===== config.mk =====
export PLATFORM = ihp-sg13g2
export DESIGN_NAME = dl_fpu_issue_sched_flat
export DESIGN_NICKNAME = d
export VERILOG_FILES = /design/src/rtl/dl_fpu_issue_sched_if.sv /design/src/rtl/dl_fpu_issue_sched.sv /design/src/flat_wrapper.sv
export SDC_FILE = /design/constraint.sdc
export NUM_CORES = 1
export LEC_CHECK = 0
export ABC_AREA = 1
export BUFFER_PORTS_ARGS = -buffer_cell sg13g2_buf_2
export CAP_MARGIN = 10
export CORE_ASPECT_RATIO = 1.4
export CORE_MARGIN = 25
export CORE_UTILIZATION = 40
export CTS_CLUSTER_SIZE = 6
export DETAILED_ROUTE_END_ITERATION = 8
export PLACE_DENSITY_LB_ADDON = 0.08
export SYNTH_ARGS = -nofsm -noshare
export SYNTH_HDL_FRONTEND = slang
export SYNTH_SLANG_ARGS = --single-unit

===== constraint.sdc =====
create_clock -name clk -period 1.3 [get_ports clk]
set_input_delay 0 -clock clk [delete_from_list [all_inputs] [get_ports clk]]
set_output_delay 0 -clock clk [all_outputs]
set_load 0.02 [all_outputs]

===== src/rtl/dl_fpu_issue_sched_if.sv =====
// dl_fpu_issue_sched_if
//   Bundles the request handshake, the FPU launch/return bus and the
//   response bus of the DLFloat16 issue scheduler.
//   slave  : the scheduler side (takes requests, drives the FPU and responses)
//   master : the environment side (front-end, FPU bank and result consumer)
// Signals:
//   flush                     synchronous drop of all in-flight operations
//   req_valid/req_ready       request handshake
//   req_unit/req_tag/req_op*  unit code, opaque tag, operands
//   fpu_go/fpu_ena/fpu_op*    launch pulse, unit code, operands to the FPU
//   fpu_result/fpu_excep      muxed FPU result and flags
//   rsp_valid/tag/data/flags  registered result pulse
//   idle                      nothing in flight
interface dl_fpu_issue_sched_if #(
    parameter int TAG_W = 4
);
    logic             flush;
    logic             req_valid;
    logic             req_ready;
    logic [3:0]       req_unit;
    logic [TAG_W-1:0] req_tag;
    logic [31:0]      req_op1;
    logic [31:0]      req_op2;
    logic [31:0]      req_op3;
    logic             fpu_go;
    logic [3:0]       fpu_ena;
    logic [31:0]      fpu_op1;
    logic [31:0]      fpu_op2;
    logic [31:0]      fpu_op3;
    logic [31:0]      fpu_result;
    logic [4:0]       fpu_excep;
    logic             rsp_valid;
    logic [TAG_W-1:0] rsp_tag;
    logic [31:0]      rsp_data;
    logic [4:0]       rsp_flags;
    logic             idle;

    modport slave (
        input  flush, req_valid, req_unit, req_tag, req_op1, req_op2, req_op3,
        input  fpu_result, fpu_excep,
        output req_ready, fpu_go, fpu_ena, fpu_op1, fpu_op2, fpu_op3,
        output rsp_valid, rsp_tag, rsp_data, rsp_flags, idle
    );

    modport master (
        output flush, req_valid, req_unit, req_tag, req_op1, req_op2, req_op3,
        output fpu_result, fpu_excep,
        input  req_ready, fpu_go, fpu_ena, fpu_op1, fpu_op2, fpu_op3,
        input  rsp_valid, rsp_tag, rsp_data, rsp_flags, idle
    );
endinterface


===== src/rtl/dl_fpu_issue_sched.sv =====
// dl_fpu_issue_sched
//   In-order issue scheduler for the DLFloat16 FPU. Accepts one request per
//   cycle, launches it into the shared FPU, reserves the writeback slot of its
//   fixed latency so no two results return in the same cycle, serialises the
//   shared div/sqrt engine, and registers each returning result with its tag.
// Ports:
//   clk    rising-edge clock
//   rst_n  asynchronous active-low reset
//   bus    dl_fpu_issue_sched_if.slave (request, FPU and response buses)
module dl_fpu_issue_sched #(
    parameter int DIV_LAT = 12,
    parameter int TAG_W   = 4
) (
    input  logic                       clk,
    input  logic                       rst_n,
    dl_fpu_issue_sched_if.slave        bus
);

    // slot_q[i]: a result is presented by the FPU i cycles from now, so the
    // response register captures it when it reaches stage 0.
    logic [15:0]             slot_q, slot_d;
    logic [15:0][TAG_W-1:0]  tag_q, tag_d;
    logic [15:0]             ill_q, ill_d;
    logic [3:0]              iter_q, iter_d;
    logic                    rsp_valid_q, rsp_valid_d;
    logic [TAG_W-1:0]        rsp_tag_q, rsp_tag_d;
    logic [31:0]             rsp_data_q, rsp_data_d;
    logic [4:0]              rsp_flags_q, rsp_flags_d;

    logic [3:0] lat, lat_m1;
    logic       is_iter, legal, iter_busy, ready, issue;

    function automatic logic [3:0] lat_of(input logic [3:0] unit);
        case (unit)
            4'd0:       lat_of = 4'd2;
            4'd1:       lat_of = 4'd3;
            4'd2:       lat_of = 4'd4;
            4'd3, 4'd4: lat_of = 4'(DIV_LAT);
            4'd5, 4'd6: lat_of = 4'd1;
            4'd7, 4'd8: lat_of = 4'd2;
            default:    lat_of = 4'd1;   // illegal codes return a flagged dummy
        endcase
    endfunction

    always_comb begin
        lat       = lat_of(bus.req_unit);
        lat_m1    = lat - 4'd1;
        is_iter   = (bus.req_unit == 4'd3) || (bus.req_unit == 4'd4);
        legal     = (bus.req_unit <= 4'd8);
        iter_busy = (iter_q != 4'd0);
        // A bit currently at stage L lands on the new entry's stage after the
        // shift, so it counts as a collision.
        ready     = !bus.flush && !slot_q[lat] && !(is_iter && iter_busy);
        issue     = bus.req_valid && ready;

        slot_d = slot_q >> 1;
        tag_d  = tag_q >> TAG_W;
        ill_d  = ill_q >> 1;
        iter_d = iter_busy ? (iter_q - 4'd1) : 4'd0;

        if (issue) begin
            slot_d[lat_m1] = 1'b1;
            tag_d[lat_m1]  = bus.req_tag;
            ill_d[lat_m1]  = !legal;
            if (is_iter) begin
                iter_d = 4'(DIV_LAT - 1);
            end
        end

        rsp_valid_d = slot_q[0] && !bus.flush;
        rsp_tag_d   = rsp_tag_q;
        rsp_data_d  = rsp_data_q;
        rsp_flags_d = rsp_flags_q;
        if (slot_q[0]) begin
            rsp_tag_d   = tag_q[0];
            rsp_data_d  = ill_q[0] ? 32'd0 : bus.fpu_result;
            rsp_flags_d = ill_q[0] ? 5'b10000 : bus.fpu_excep;
        end

        if (bus.flush) begin
            slot_d = '0;
            tag_d  = '0;
            ill_d  = '0;
            iter_d = '0;
        end
    end

    always_ff @(posedge clk or negedge rst_n) begin
        if (!rst_n) begin
            slot_q      <= '0;
            tag_q       <= '0;
            ill_q       <= '0;
            iter_q      <= '0;
            rsp_valid_q <= 1'b0;
            rsp_tag_q   <= '0;
            rsp_data_q  <= '0;
            rsp_flags_q <= '0;
        end else begin
            slot_q      <= slot_d;
            tag_q       <= tag_d;
            ill_q       <= ill_d;
            iter_q      <= iter_d;
            rsp_valid_q <= rsp_valid_d;
            rsp_tag_q   <= rsp_tag_d;
            rsp_data_q  <= rsp_data_d;
            rsp_flags_q <= rsp_flags_d;
        end
    end

    // Launch is combinational from the request; it is held off while reset
    // is asserted so the FPU never sees a launch the state did not record.
    assign bus.req_ready = ready;
    assign bus.fpu_go    = issue && legal && rst_n;
    assign bus.fpu_ena   = bus.req_unit;
    assign bus.fpu_op1   = bus.req_op1;
    assign bus.fpu_op2   = bus.req_op2;
    assign bus.fpu_op3   = bus.req_op3;
    assign bus.rsp_valid = rsp_valid_q;
    assign bus.rsp_tag   = rsp_tag_q;
    assign bus.rsp_data  = rsp_data_q;
    assign bus.rsp_flags = rsp_flags_q;
    assign bus.idle      = (slot_q == 16'd0) && !iter_busy && !rsp_valid_q;

endmodule

===== src/flat_wrapper.sv =====
// flat-port wrapper written by rule: the top's interface ports become plain ports
module dl_fpu_issue_sched_flat 
#(
    parameter int DIV_LAT = 12,
    parameter int TAG_W   = 4
)
  (clk, rst_n, bus_flush, bus_req_valid, bus_req_unit, bus_req_tag, bus_req_op1, bus_req_op2, bus_req_op3, bus_fpu_result, bus_fpu_excep, bus_req_ready, bus_fpu_go, bus_fpu_ena, bus_fpu_op1, bus_fpu_op2, bus_fpu_op3, bus_rsp_valid, bus_rsp_tag, bus_rsp_data, bus_rsp_flags, bus_idle);
  dl_fpu_issue_sched_if #(.TAG_W(TAG_W)) bus_i ();
  input  logic clk;
  input  logic rst_n;
  input wire logic [$bits(bus_i.flush)-1:0] bus_flush;
  input wire logic [$bits(bus_i.req_valid)-1:0] bus_req_valid;
  input wire logic [$bits(bus_i.req_unit)-1:0] bus_req_unit;
  input wire logic [$bits(bus_i.req_tag)-1:0] bus_req_tag;
  input wire logic [$bits(bus_i.req_op1)-1:0] bus_req_op1;
  input wire logic [$bits(bus_i.req_op2)-1:0] bus_req_op2;
  input wire logic [$bits(bus_i.req_op3)-1:0] bus_req_op3;
  input wire logic [$bits(bus_i.fpu_result)-1:0] bus_fpu_result;
  input wire logic [$bits(bus_i.fpu_excep)-1:0] bus_fpu_excep;
  output wire logic [$bits(bus_i.req_ready)-1:0] bus_req_ready;
  output wire logic [$bits(bus_i.fpu_go)-1:0] bus_fpu_go;
  output wire logic [$bits(bus_i.fpu_ena)-1:0] bus_fpu_ena;
  output wire logic [$bits(bus_i.fpu_op1)-1:0] bus_fpu_op1;
  output wire logic [$bits(bus_i.fpu_op2)-1:0] bus_fpu_op2;
  output wire logic [$bits(bus_i.fpu_op3)-1:0] bus_fpu_op3;
  output wire logic [$bits(bus_i.rsp_valid)-1:0] bus_rsp_valid;
  output wire logic [$bits(bus_i.rsp_tag)-1:0] bus_rsp_tag;
  output wire logic [$bits(bus_i.rsp_data)-1:0] bus_rsp_data;
  output wire logic [$bits(bus_i.rsp_flags)-1:0] bus_rsp_flags;
  output wire logic [$bits(bus_i.idle)-1:0] bus_idle;
  assign bus_i.flush = bus_flush;
  assign bus_i.req_valid = bus_req_valid;
  assign bus_i.req_unit = bus_req_unit;
  assign bus_i.req_tag = bus_req_tag;
  assign bus_i.req_op1 = bus_req_op1;
  assign bus_i.req_op2 = bus_req_op2;
  assign bus_i.req_op3 = bus_req_op3;
  assign bus_i.fpu_result = bus_fpu_result;
  assign bus_i.fpu_excep = bus_fpu_excep;
  assign bus_req_ready = bus_i.req_ready;
  assign bus_fpu_go = bus_i.fpu_go;
  assign bus_fpu_ena = bus_i.fpu_ena;
  assign bus_fpu_op1 = bus_i.fpu_op1;
  assign bus_fpu_op2 = bus_i.fpu_op2;
  assign bus_fpu_op3 = bus_i.fpu_op3;
  assign bus_rsp_valid = bus_i.rsp_valid;
  assign bus_rsp_tag = bus_i.rsp_tag;
  assign bus_rsp_data = bus_i.rsp_data;
  assign bus_rsp_flags = bus_i.rsp_flags;
  assign bus_idle = bus_i.idle;
  dl_fpu_issue_sched #(.DIV_LAT(DIV_LAT), .TAG_W(TAG_W)) u_core (.clk(clk), .rst_n(rst_n), .bus(bus_i));
endmodule

==> metrics.txt, run 1 <==
post-synthesis cell count 563; P&R area growth vs syn 35.19%; critical path capture point type output pin; final setup margin -76.29 ps; count leader, synth dfrbpq_1; final std cells w/o fill 740; 1st-iter DRT viols 118; RSZ-0062 raised after global routing true; Clk Latency, worst-skew pair 360 ps; Final Cell Area 0.01279 mm^2; clk_skew 9.435 ps; Synth Flop Type dfrbpq_1; n_diodes 0; final setup vio count 15; area share of the largest cell type after synthesis 62.66%; vias in the first global route 4420; total CTS buffers 49; # rows 47; Max Cap Violations 0; PD cells 987.7 mW/mm^2; Max transition margin 89.60%; share of cells above drive strength 1 30.81%; VDD IR-drop max 22.05 mV; port bufs 97; largest cells by area after synthesis dfrbpq_1, buf_1, o21ai_1, nand2_1, nor2b_1; syn_area_per_cell 16.80 um^2; DP Area 0.01017 mm^2; residual DRC count 0; H-tree depth 5; Worst-path clk slew 20 ps; final wirelength 19930 um; # IOs 290; Vias 4075; GR Overflow Total 0; synthesized area 0.009460 mm^2; Critical Path Fanout Max 2; crit path DAT 1380 ps; Worst setup SP type flop; max-fanout violation count 1; remaining antenna violation count after routing 0; first-pass GRT wire length 30490 um; minimum clock period 1376 ps; Tot GR Track Use 6.506%; Distinct cells, synth 26; Nets 880; Synthesized Nets 708; yosys warns 1; CP required 1300 ps; Tightest Hold Check Type input port to async pin; Synth area leader dfrbpq_1; Pre-antenna DRT Iters 4; final-report max-slew violation count 0; Max clock buf depth 3; largest net degree at the start of global routing 17; wire per inst 26.93 um; DP Cell Count 628; Fin Hold WS -4.338 ps; antenna violations before repair 0; CTS tree done; Die Width 180.0 um; Starting Density 41.24%; # fillers 1211; GP Congestion 0.5640; Placeable Area 0.02294 mm^2; tapcells inserted 0; status complete, but fails checks; Leakage 743.5 nW; clock sinks 121; FMAX 726.6 MHz; DP HPWL 14670 um; endpoints failing hold 2; crit path kind flop to output pin; violated checks negative hold slack, max-fanout violations, negative setup slack; Power Total 12.63 mW; Die H 232.0 um; CTS root buf buf_8; flops & latches, synth 121; most instantiated cells after synthesis dfrbpq_1, buf_1, inv_1; final worst path period share 105.9%; drt via density 5.507; die area 0.04175 mm^2; worst slew pin tran 260.9 ps; register area share after synthesis 62.66%
[report_power, final]
group	total, mW	switching (mW)	internal [mW]
Clock	5.06	1.41	3.65
Combinational	1.66	0.915	0.745
Sequential	5.91	0.162	5.75
[repair_timing]
action / in CTS / in global routing
setup buffers: 24 / 5
pin swaps: 9 / 9
resized for setup: 14 / 45
endpoints found under the setup margin: 31 / 36
hold buffers: 42 / 0
endpoints found under the hold margin: 67 / 0
[worst max-delay path, stage by stage, from the launching register on]
cell and delay [ps]:
dfrbpq_2 180, nor2_2 50, nand2b_1 80, nor2_2 80
inv_2 40, nor2_2 50, nand2_2 50, nand2_2 40
nor2_2 50, nor3_2 80, buf_2 100, and3_1 130
buf_8 80
[layer usage]
| layer | part of all wire, % | routed length (um) | track usage [%] |
|---|---|---|---|
| Metal5 | 0 | 0 | 0 |
| Metal4 | 4.4 | 877 | 0.8338 |
| Metal3 | 46 | 9070 | 10.50 |
| Metal2 | 50 | 9979 | 15.18 |
[final cells by class]
type	count	area [um^2]	share of cell area, %
flip-flops and latches	121	5933	46.39
repair buffers	239	2504	19.58
multi-input cells	256	2408	18.83
clock buffers	49	1504	11.76
inverters	67	395.5	3.093
clock inverters	7	38.10	0.2979
tie cells	1	7.258	0.05675
[cell families (layout without fill, tap and decap cells)]
logic type,Yosys count,in the layout,share of synthesized area (%)
and+or+nand+nor,194,194,17.57
buffers and inverters,185,362,13.18
DFF,121,121,62.66
AOI/OAI and AO/OA,57,57,5.600
muxes,4,4,0.7672
other,1,1,0.07672
xor gates and xnor gates,1,1,0.1534
[final timing paths]
kind,start,end,slack (ps),cells past startpoint
worst max-delay path,u_core.iter_q[0],bus_fpu_go,-80,12
worst min-delay path,rst_n,u_core.ill_q[7],-4,2
worst max register to register,u_core.iter_q[0],u_core.tag_q[12],-60,15
worst min register to register,u_core.tag_q[28],u_core.tag_q[24],260,1
max in group asynchronous,rst_n,u_core.tag_q[19],940,3
min in group clk,bus_req_op3[16],bus_fpu_op3[16],0,0
[placed cells by master (no fill, tap or decap), drive strengths merged]
cell type	synthesis	layout
buf	118	246
dfrbpq	121	121
inv	67	74
nand2	65	65
o21ai	45	45
nor2	45	45
nor2b	43	43
dlygate4sd3	0	42
nor3	16	16
a21oi	11	11
nand3	7	7
nand4	7	7
nand2b	6	6
and3	4	4
mux2	4	4
xor2	1	1
nor4	1	1
a22oi	1	1
tielo	1	1
[sequential cells by signal (all words and copies together) (netlist names)]
signal and flops:
u_core.bus.rsp_flags 5, u_core.bus.rsp_data 32, u_core.tag_q 51, u_core.bus.rsp_valid 1
u_core.iter_q 4, u_core.bus.rsp_tag 4, u_core.ill_q 12, u_core.slot_q 12
[metrics by stage]
step / setup WS, ps / TNS, ps / util, %
6_report: -76.29 / -362.5 / 55.75
5_1_grt: -176.9 / -2821 / 55.75
4_1_cts: -92.42 / -306.8 / 55.11
3_5_place_dp: -175.2 / -3295 / 44.33
3_3_place_gp: -149.1 / -2376 / 44.33
2_1_floorplan: 3.509 / 0 / -
(Power assumes the default switching activity.)
==> inputs of run 2 (changes only) <==
- CORE_UTILIZATION: 40 -> 42
- SLEW_MARGIN: not set -> 20
==> metrics.txt, run 2 (same netlist as run 1, synthesis figures left out) <==
Vias 3967 (-2.7%); Metal4 Routed Length 599 um (-32%); Metal2 WL 9830 um (-1.5%); Worst path max stage delay 180 ps (about the same); Die Width 176.8 um (-1.7%); reg-to-reg endpoint u_core.tag_q[8]; wire per inst 25.91 um (-3.8%); Metal3 wire length 8745 um (-3.6%); Worst-path clk slew 20 ps (about the same); max-fanout violation count 1 (unchanged); Max clock buf depth 3 (unchanged); Tot GR Track Use 6.433% (-0.074 points); Max Cap Violations 0 (unchanged); Critical path origin u_core.iter_q[0]; residual DRC count 0 (unchanged); post-place setup slack -152.5 ps (+22.73 ps); DP HPWL 14190 um (-3.3%); port bufs 97 (unchanged); final-report max-slew violation count 0 (unchanged); final wirelength 19180 um (-3.8%); worst slew pin tran 230.7 ps (-30.11 ps); Worst Setup EP bus_fpu_go; H-tree depth 5 (unchanged); final setup vio count 18 (+3); die area 0.04025 mm^2 (-3.6%); share of cells above drive strength 1 29.73% (-1.1 points); critical path capture point type output pin; crit path DAT 1360 ps (-20 ps); clk_skew 5.326 ps (-4.109 ps); sequential cell area 0.005931 mm^2 (about the same); worst path bufs/invs 3 (unchanged); VDD IR-drop max 28.96 mV (+31%); area of the multi-input gates 0.002384 mm^2 (-0.98%); remaining antenna violation count after routing 0 (unchanged); Reg with most FFs u_core.tag_q; P&R area growth vs syn 34.91%; commonest non-fill, non-tap cell in the layout dfrbpq_1; cell count along the critical path 12 (unchanged); Nets 879 (-0.11%); Power Total 12.52 mW (-0.92%); Max stage delay cell, worst path dfrbpq_2; FMAX 735.4 MHz (+1.2%); tapcells inserted 0 (unchanged); GR Overflow Total 0 (unchanged); Tightest Hold Check Type input port to output pin; GP Congestion 0.5974 (+5.9%); violated checks max-fanout violations, negative setup slack; max reg flops 51 (unchanged); crit-path most repeated cell nor2_2; r2r worst-path depth 15 (unchanged); DP Cell Count 632 (+0.64%); Pre-antenna DRT Iters 4 (unchanged); final std cells w/o fill 740 (unchanged); # IOs 290 (unchanged); final worst path period share 104.6% (-1.3 points); vias in the first global route 4239 (-4.1%); Leakage 688.5 nW (-7.4%); first-pass GRT wire length 29060 um (-4.7%); Fin Hold WS 0.01529 ps (+4.353 ps); antenna violations before repair 0 (unchanged); largest net degree at the start of global routing 17 (unchanged); total CTS buffers 49 (unchanged); n_diodes 0 (unchanged); Largest delay share family, worst path simple AND/OR/NAND/NOR gates; 1st-iter DRT viols 143 (+21%); CTS tree done; RSZ-0062 raised after global routing true; minimum clock period 1360 ps (-16.48 ps); Starting Density 43.10% (+1.9 points); flop2flop setup slack -30 ps (+30 ps); Placeable Area 0.02195 mm^2 (-4.3%); clock sinks 121 (unchanged); Clk Latency, worst-skew pair 360 ps (about the same); most frequent cells in the layout dfrbpq_1, buf_2, buf_1, inv_1, nand2_1; CTS root buf buf_8; # rows 46 (-2.1%); endpoints failing hold 0 (-2); Worst setup SP type flop; drt via density 5.361 (-2.7%); Fin Setup TNS -281.9 ps (+80.68 ps); Max transition margin 90.80% (+1.2 points); CP required 1300 ps (about the same); RR Startpoint u_core.iter_q[0]; Critical Path Fanout Max 2 (unchanged); # fillers 1112 (-8.2%); PD cells 980.7 mW/mm^2 (-0.71%); final setup margin -59.81 ps (+16.48 ps); Die H 227.6 um (-1.9%); status complete, but fails checks; crit path kind flop to output pin; CP Cell Sequence nor2_2 -> nand2b_1 -> nor2_2 -> inv_2 -> nor2_2 -> nand2_2 -> nand2_2 -> nor2_2 -> nor3_2 -> buf_2 -> and3_1 -> buf_8
-- run 2: cell types whose count changed in the layout (fill, tap and decap cells not counted), sizes merged --
cell / previous run / this run
buf: 246 / 245
dlygate4sd3: 42 / 43
-- run 2: per-stage QoR --
step | instance area (um^2) | utilization [%]
2_1_floorplan | 9480 | -
3_3_place_gp | 10180 | 46.39
3_5_place_dp | 10190 | 46.42
4_1_cts | 12560 | 57.21
5_1_grt | 12760 | 58.14
6_report | 12760 | 58.14
-- run 2: routing by layer --
metal   vias to the layer above  share of wire [%]  track usage (%)
Metal1                     2099                  -                -
Metal2                     1744                 51            15.00
Metal3                      124                 46            10.48
Metal4                        0                3.1           0.7984
Metal5                        -                  0                0
-- run 2: area by class of cell --
type | count | share of cell area (%)
Timing Repair Buffer | 238 | 19.63
Inverter | 67 | 3.014
Sequential cell | 121 | 46.47
Tie cell | 1 | 0.05687
Clock inverter | 7 | 0.2985
Clock buffer | 50 | 11.84
Multi-Input combinational cell | 256 | 18.68
-- run 2: worst reg2reg max path, stage delays in order (launching register included) --
cell and delay, ps:
dfrbpq_2 180, nor2_2 50, nand2b_1 80, nor2_2 80
inv_2 40, nor2_2 50, nand2_2 50, nand2_2 30
nor2_2 40, nor3_2 80, buf_2 120, buf_8 80
nand2_2 90, buf_8 110, nor2_1 60, nor3_1 40
-- run 2: how the worst min path moves through the flow --
stage | from | endpoint | slack, ps | cells after the start
final | bus_req_op1[7] | bus_fpu_op1[7] | 0.02 | 0
after global routing | bus_req_op2[18] | bus_fpu_op2[18] | 0.2 | 0
after CTS | bus_req_op1[14] | bus_fpu_op1[14] | 0.08 | 0
after detailed placement | bus_req_op1[14] | bus_fpu_op1[14] | 0.08 | 0
after global placement | bus_req_op1[14] | bus_fpu_op1[14] | 0.08 | 0
after floorplan | bus_req_unit[0] | bus_fpu_ena[0] | 90 | 1
-- run 2: report_power, final --
group | total [mW] | internal, mW | switching (mW)
logic | 1.56 | 0.674 | 0.881
registers | 5.90 | 5.74 | 0.152
clock network | 5.06 | 3.66 | 1.40
-- run 2: timing repair --
action / 4_1_cts / 5_1_grt
cloned: 0 / 0
endpoints found under the hold margin: 67 / 0
setup buffers: 9 / 1
setup endpoints to repair: 24 / 35
hold buffers: 43 / 0
pin swaps: 7 / 10
gates resized for setup: 8 / 38
==> inputs of run 3 (changes only) <==
- HOLD_SLACK_MARGIN: not set -> 0.12
- clock period: 1.3 -> 1.1 ns (I/O delays scaled with it)
==> metrics.txt, run 3 (same netlist as run 1, synthesis figures left out) <==
status complete, but fails checks; violated checks max-fanout violations, negative setup slack; worst slew pin tran 228.3 ps (-2.408 ps); Fin Setup TNS -6617 ps (-6335 ps); Critical Path Fanout Max 2 (unchanged); RR Startpoint u_core.iter_q[1]; total CTS buffers 49 (unchanged); wire per inst 33.14 um (+28%); minimum clock period 1402 ps; DP HPWL 13660 um (-3.7%); Pre-antenna DRT Iters 4 (unchanged); drt via density 5.446 (+1.6%); Leakage 623.4 nW (-9.5%); Worst-path clk slew 20 ps (about the same); Max Cap Violations 0 (unchanged); Max clock buf depth 3 (unchanged); Starting Density 43.10% (unchanged); tapcells inserted 0 (unchanged); Nets 998 (+14%); n_diodes 0 (unchanged); final-report max-slew violation count 0 (unchanged); Metal2 WL 15640 um (+59%); Worst path max stage delay 180 ps (about the same); max reg flops 51 (unchanged); Die H 227.6 um (unchanged); Clk Latency, worst-skew pair 360 ps (about the same); DP Cell Count 640 (+1.3%); Critical path origin u_core.iter_q[1]; residual DRC count 0 (unchanged); VDD IR-drop max 37.18 mV (+28%); Max stage delay cell, worst path dfrbpq_2; final wirelength 28470 um (+48%); Metal3 wire length 12260 um (+40%); max-fanout violation count 1 (unchanged); P&R area growth vs syn 51.67%; CTS tree done; Tightest Hold Check Type input port to flop; Vias 4678 (+18%); Tot GR Track Use 9.309% (+2.9 points); remaining antenna violation count after routing 0 (unchanged); GR Overflow Total 0 (unchanged); endpoints failing hold 0 (unchanged); CP required 1100 ps (-200 ps); critical path capture point type output pin; final std cells w/o fill 859 (+16%); clock sinks 121 (unchanged); FMAX 713.2 MHz; Metal4 Routed Length 567 um (-5.3%); largest net degree at the start of global routing 17 (unchanged); Reg with most FFs u_core.tag_q; min-delay src bus_req_unit[3]; CTS root buf buf_8; H-tree depth 5 (unchanged); RSZ-0062 raised after global routing true; # rows 46 (unchanged); # IOs 290 (unchanged); most frequent cells in the layout dlygate4sd3_1, dfrbpq_1, buf_2, buf_1, inv_1; port bufs 97 (unchanged); die area 0.04025 mm^2 (unchanged); CP Cell Sequence nor2_2 -> nand2b_1 -> nor2_2 -> inv_2 -> nor2_2 -> nand2_2 -> nand2_2 -> nor2_2 -> nor3_2 -> buf_1 -> and3_2 -> buf_8; PD cells 1071 mW/mm^2 (+9.2%); share of cells above drive strength 1 24.68% (-5.0 points); Worst setup SP type flop; GP Congestion 0.5780 (-3.2%); 1st-iter DRT viols 221 (+55%); Die Width 176.8 um (unchanged); Placeable Area 0.02195 mm^2 (unchanged); crit path DAT 1400 ps (+40 ps); antenna violations before repair 0 (unchanged); first-pass GRT wire length 40410 um (+39%); Max transition margin 90.89% (+0.096 points); final worst path period share 127.5%; clk_skew 6.856 ps (+1.529 ps); final setup margin -302.1 ps (-242.2 ps); vias in the first global route 4829 (+14%); crit path kind flop to output pin; crit-path most repeated cell nor2_2; commonest non-fill, non-tap cell in the layout dlygate4sd3_1; final setup vio count 35 (+17)
run 3: changes by cell type in the layout (fill, tap and decap cells not counted), moves of 3 or more:
cell,change
buf_8,-9
nor2_2,-9
dlygate4sd3_1,+98
inv_1,-3
inv_2,+3
nor2_1,+9
buf_1,+20
buf_2,+8
run 3: stage by stage:
step	hold WS, ps	power (mW)	utilization (%)	cell area, um^2	setup WS [ps]
after floorplan	91.40	7.994	-	9488	-195.5
after global placement	0.07988	8.654	46.69	10250	-251.0
after CTS	150.1	15.38	65.61	14400	-291.2
final	159.3	15.37	65.37	14350	-302.1
after global routing	169.7	15.87	65.37	14350	-405.0
after detailed placement	0.07988	8.676	46.73	10260	-295.8
run 3: final timing paths:
| kind | endpoint | slack (ps) | depth (start not counted) |
|---|---|---|---|
| max reg2reg | u_core.tag_q[14] | -220 | 15 |
| max | bus_fpu_go | -300 | 12 |
| min in group asynchronous | u_core.ill_q[1] | 260 | 2 |
| min | u_core.tag_q[9] | 160 | 9 |
| max in group asynchronous | u_core.bus.rsp_data[13] | 220 | 5 |
| min reg2reg | u_core.tag_q[38] | 250 | 1 |
run 3: layer usage:
| layer | vias to the layer above | part of all wire [%] | global-route usage, % |
|---|---|---|---|
| Metal1 | 2338 | - | - |
| Metal2 | 2250 | 55 | 24.45 |
| Metal3 | 90 | 43 | 13.87 |
| Metal4 | 0 | 2.0 | 0.07762 |
| Metal5 | - | 0 | 0 |
run 3: area by class of cell:
cell class | instances | area (um^2)
Fill cell | 997 | 7602
Clock inverter | 7 | 38.10
Multi-Input combinational cell | 256 | 2330
Inverter | 67 | 390.1
Tie cell | 1 | 7.258
Timing Repair Buffer | 357 | 4140
Clock buffer | 50 | 1511
Sequential cell | 121 | 5931
run 3: power by group:
part           switching [mW]  internal, mW
Sequential              0.214          6.79
Combinational            1.32          1.04
Clock                    1.68          4.33
run 3: timing repair:
action,in CTS,in global routing
resized for setup,14,14
hold buffers,141,0
endpoints found under the setup margin,35,59
setup buffers,34,3
pin swaps,7,3
endpoints found under the hold margin,202,0
run 3: worst max-delay path, delay by kind of cell, from the launching register on:
family,cells,cell delay (ps)
buffers and inverters,3,220
flip-flops,1,180
AND/OR/NAND/NOR,9,630
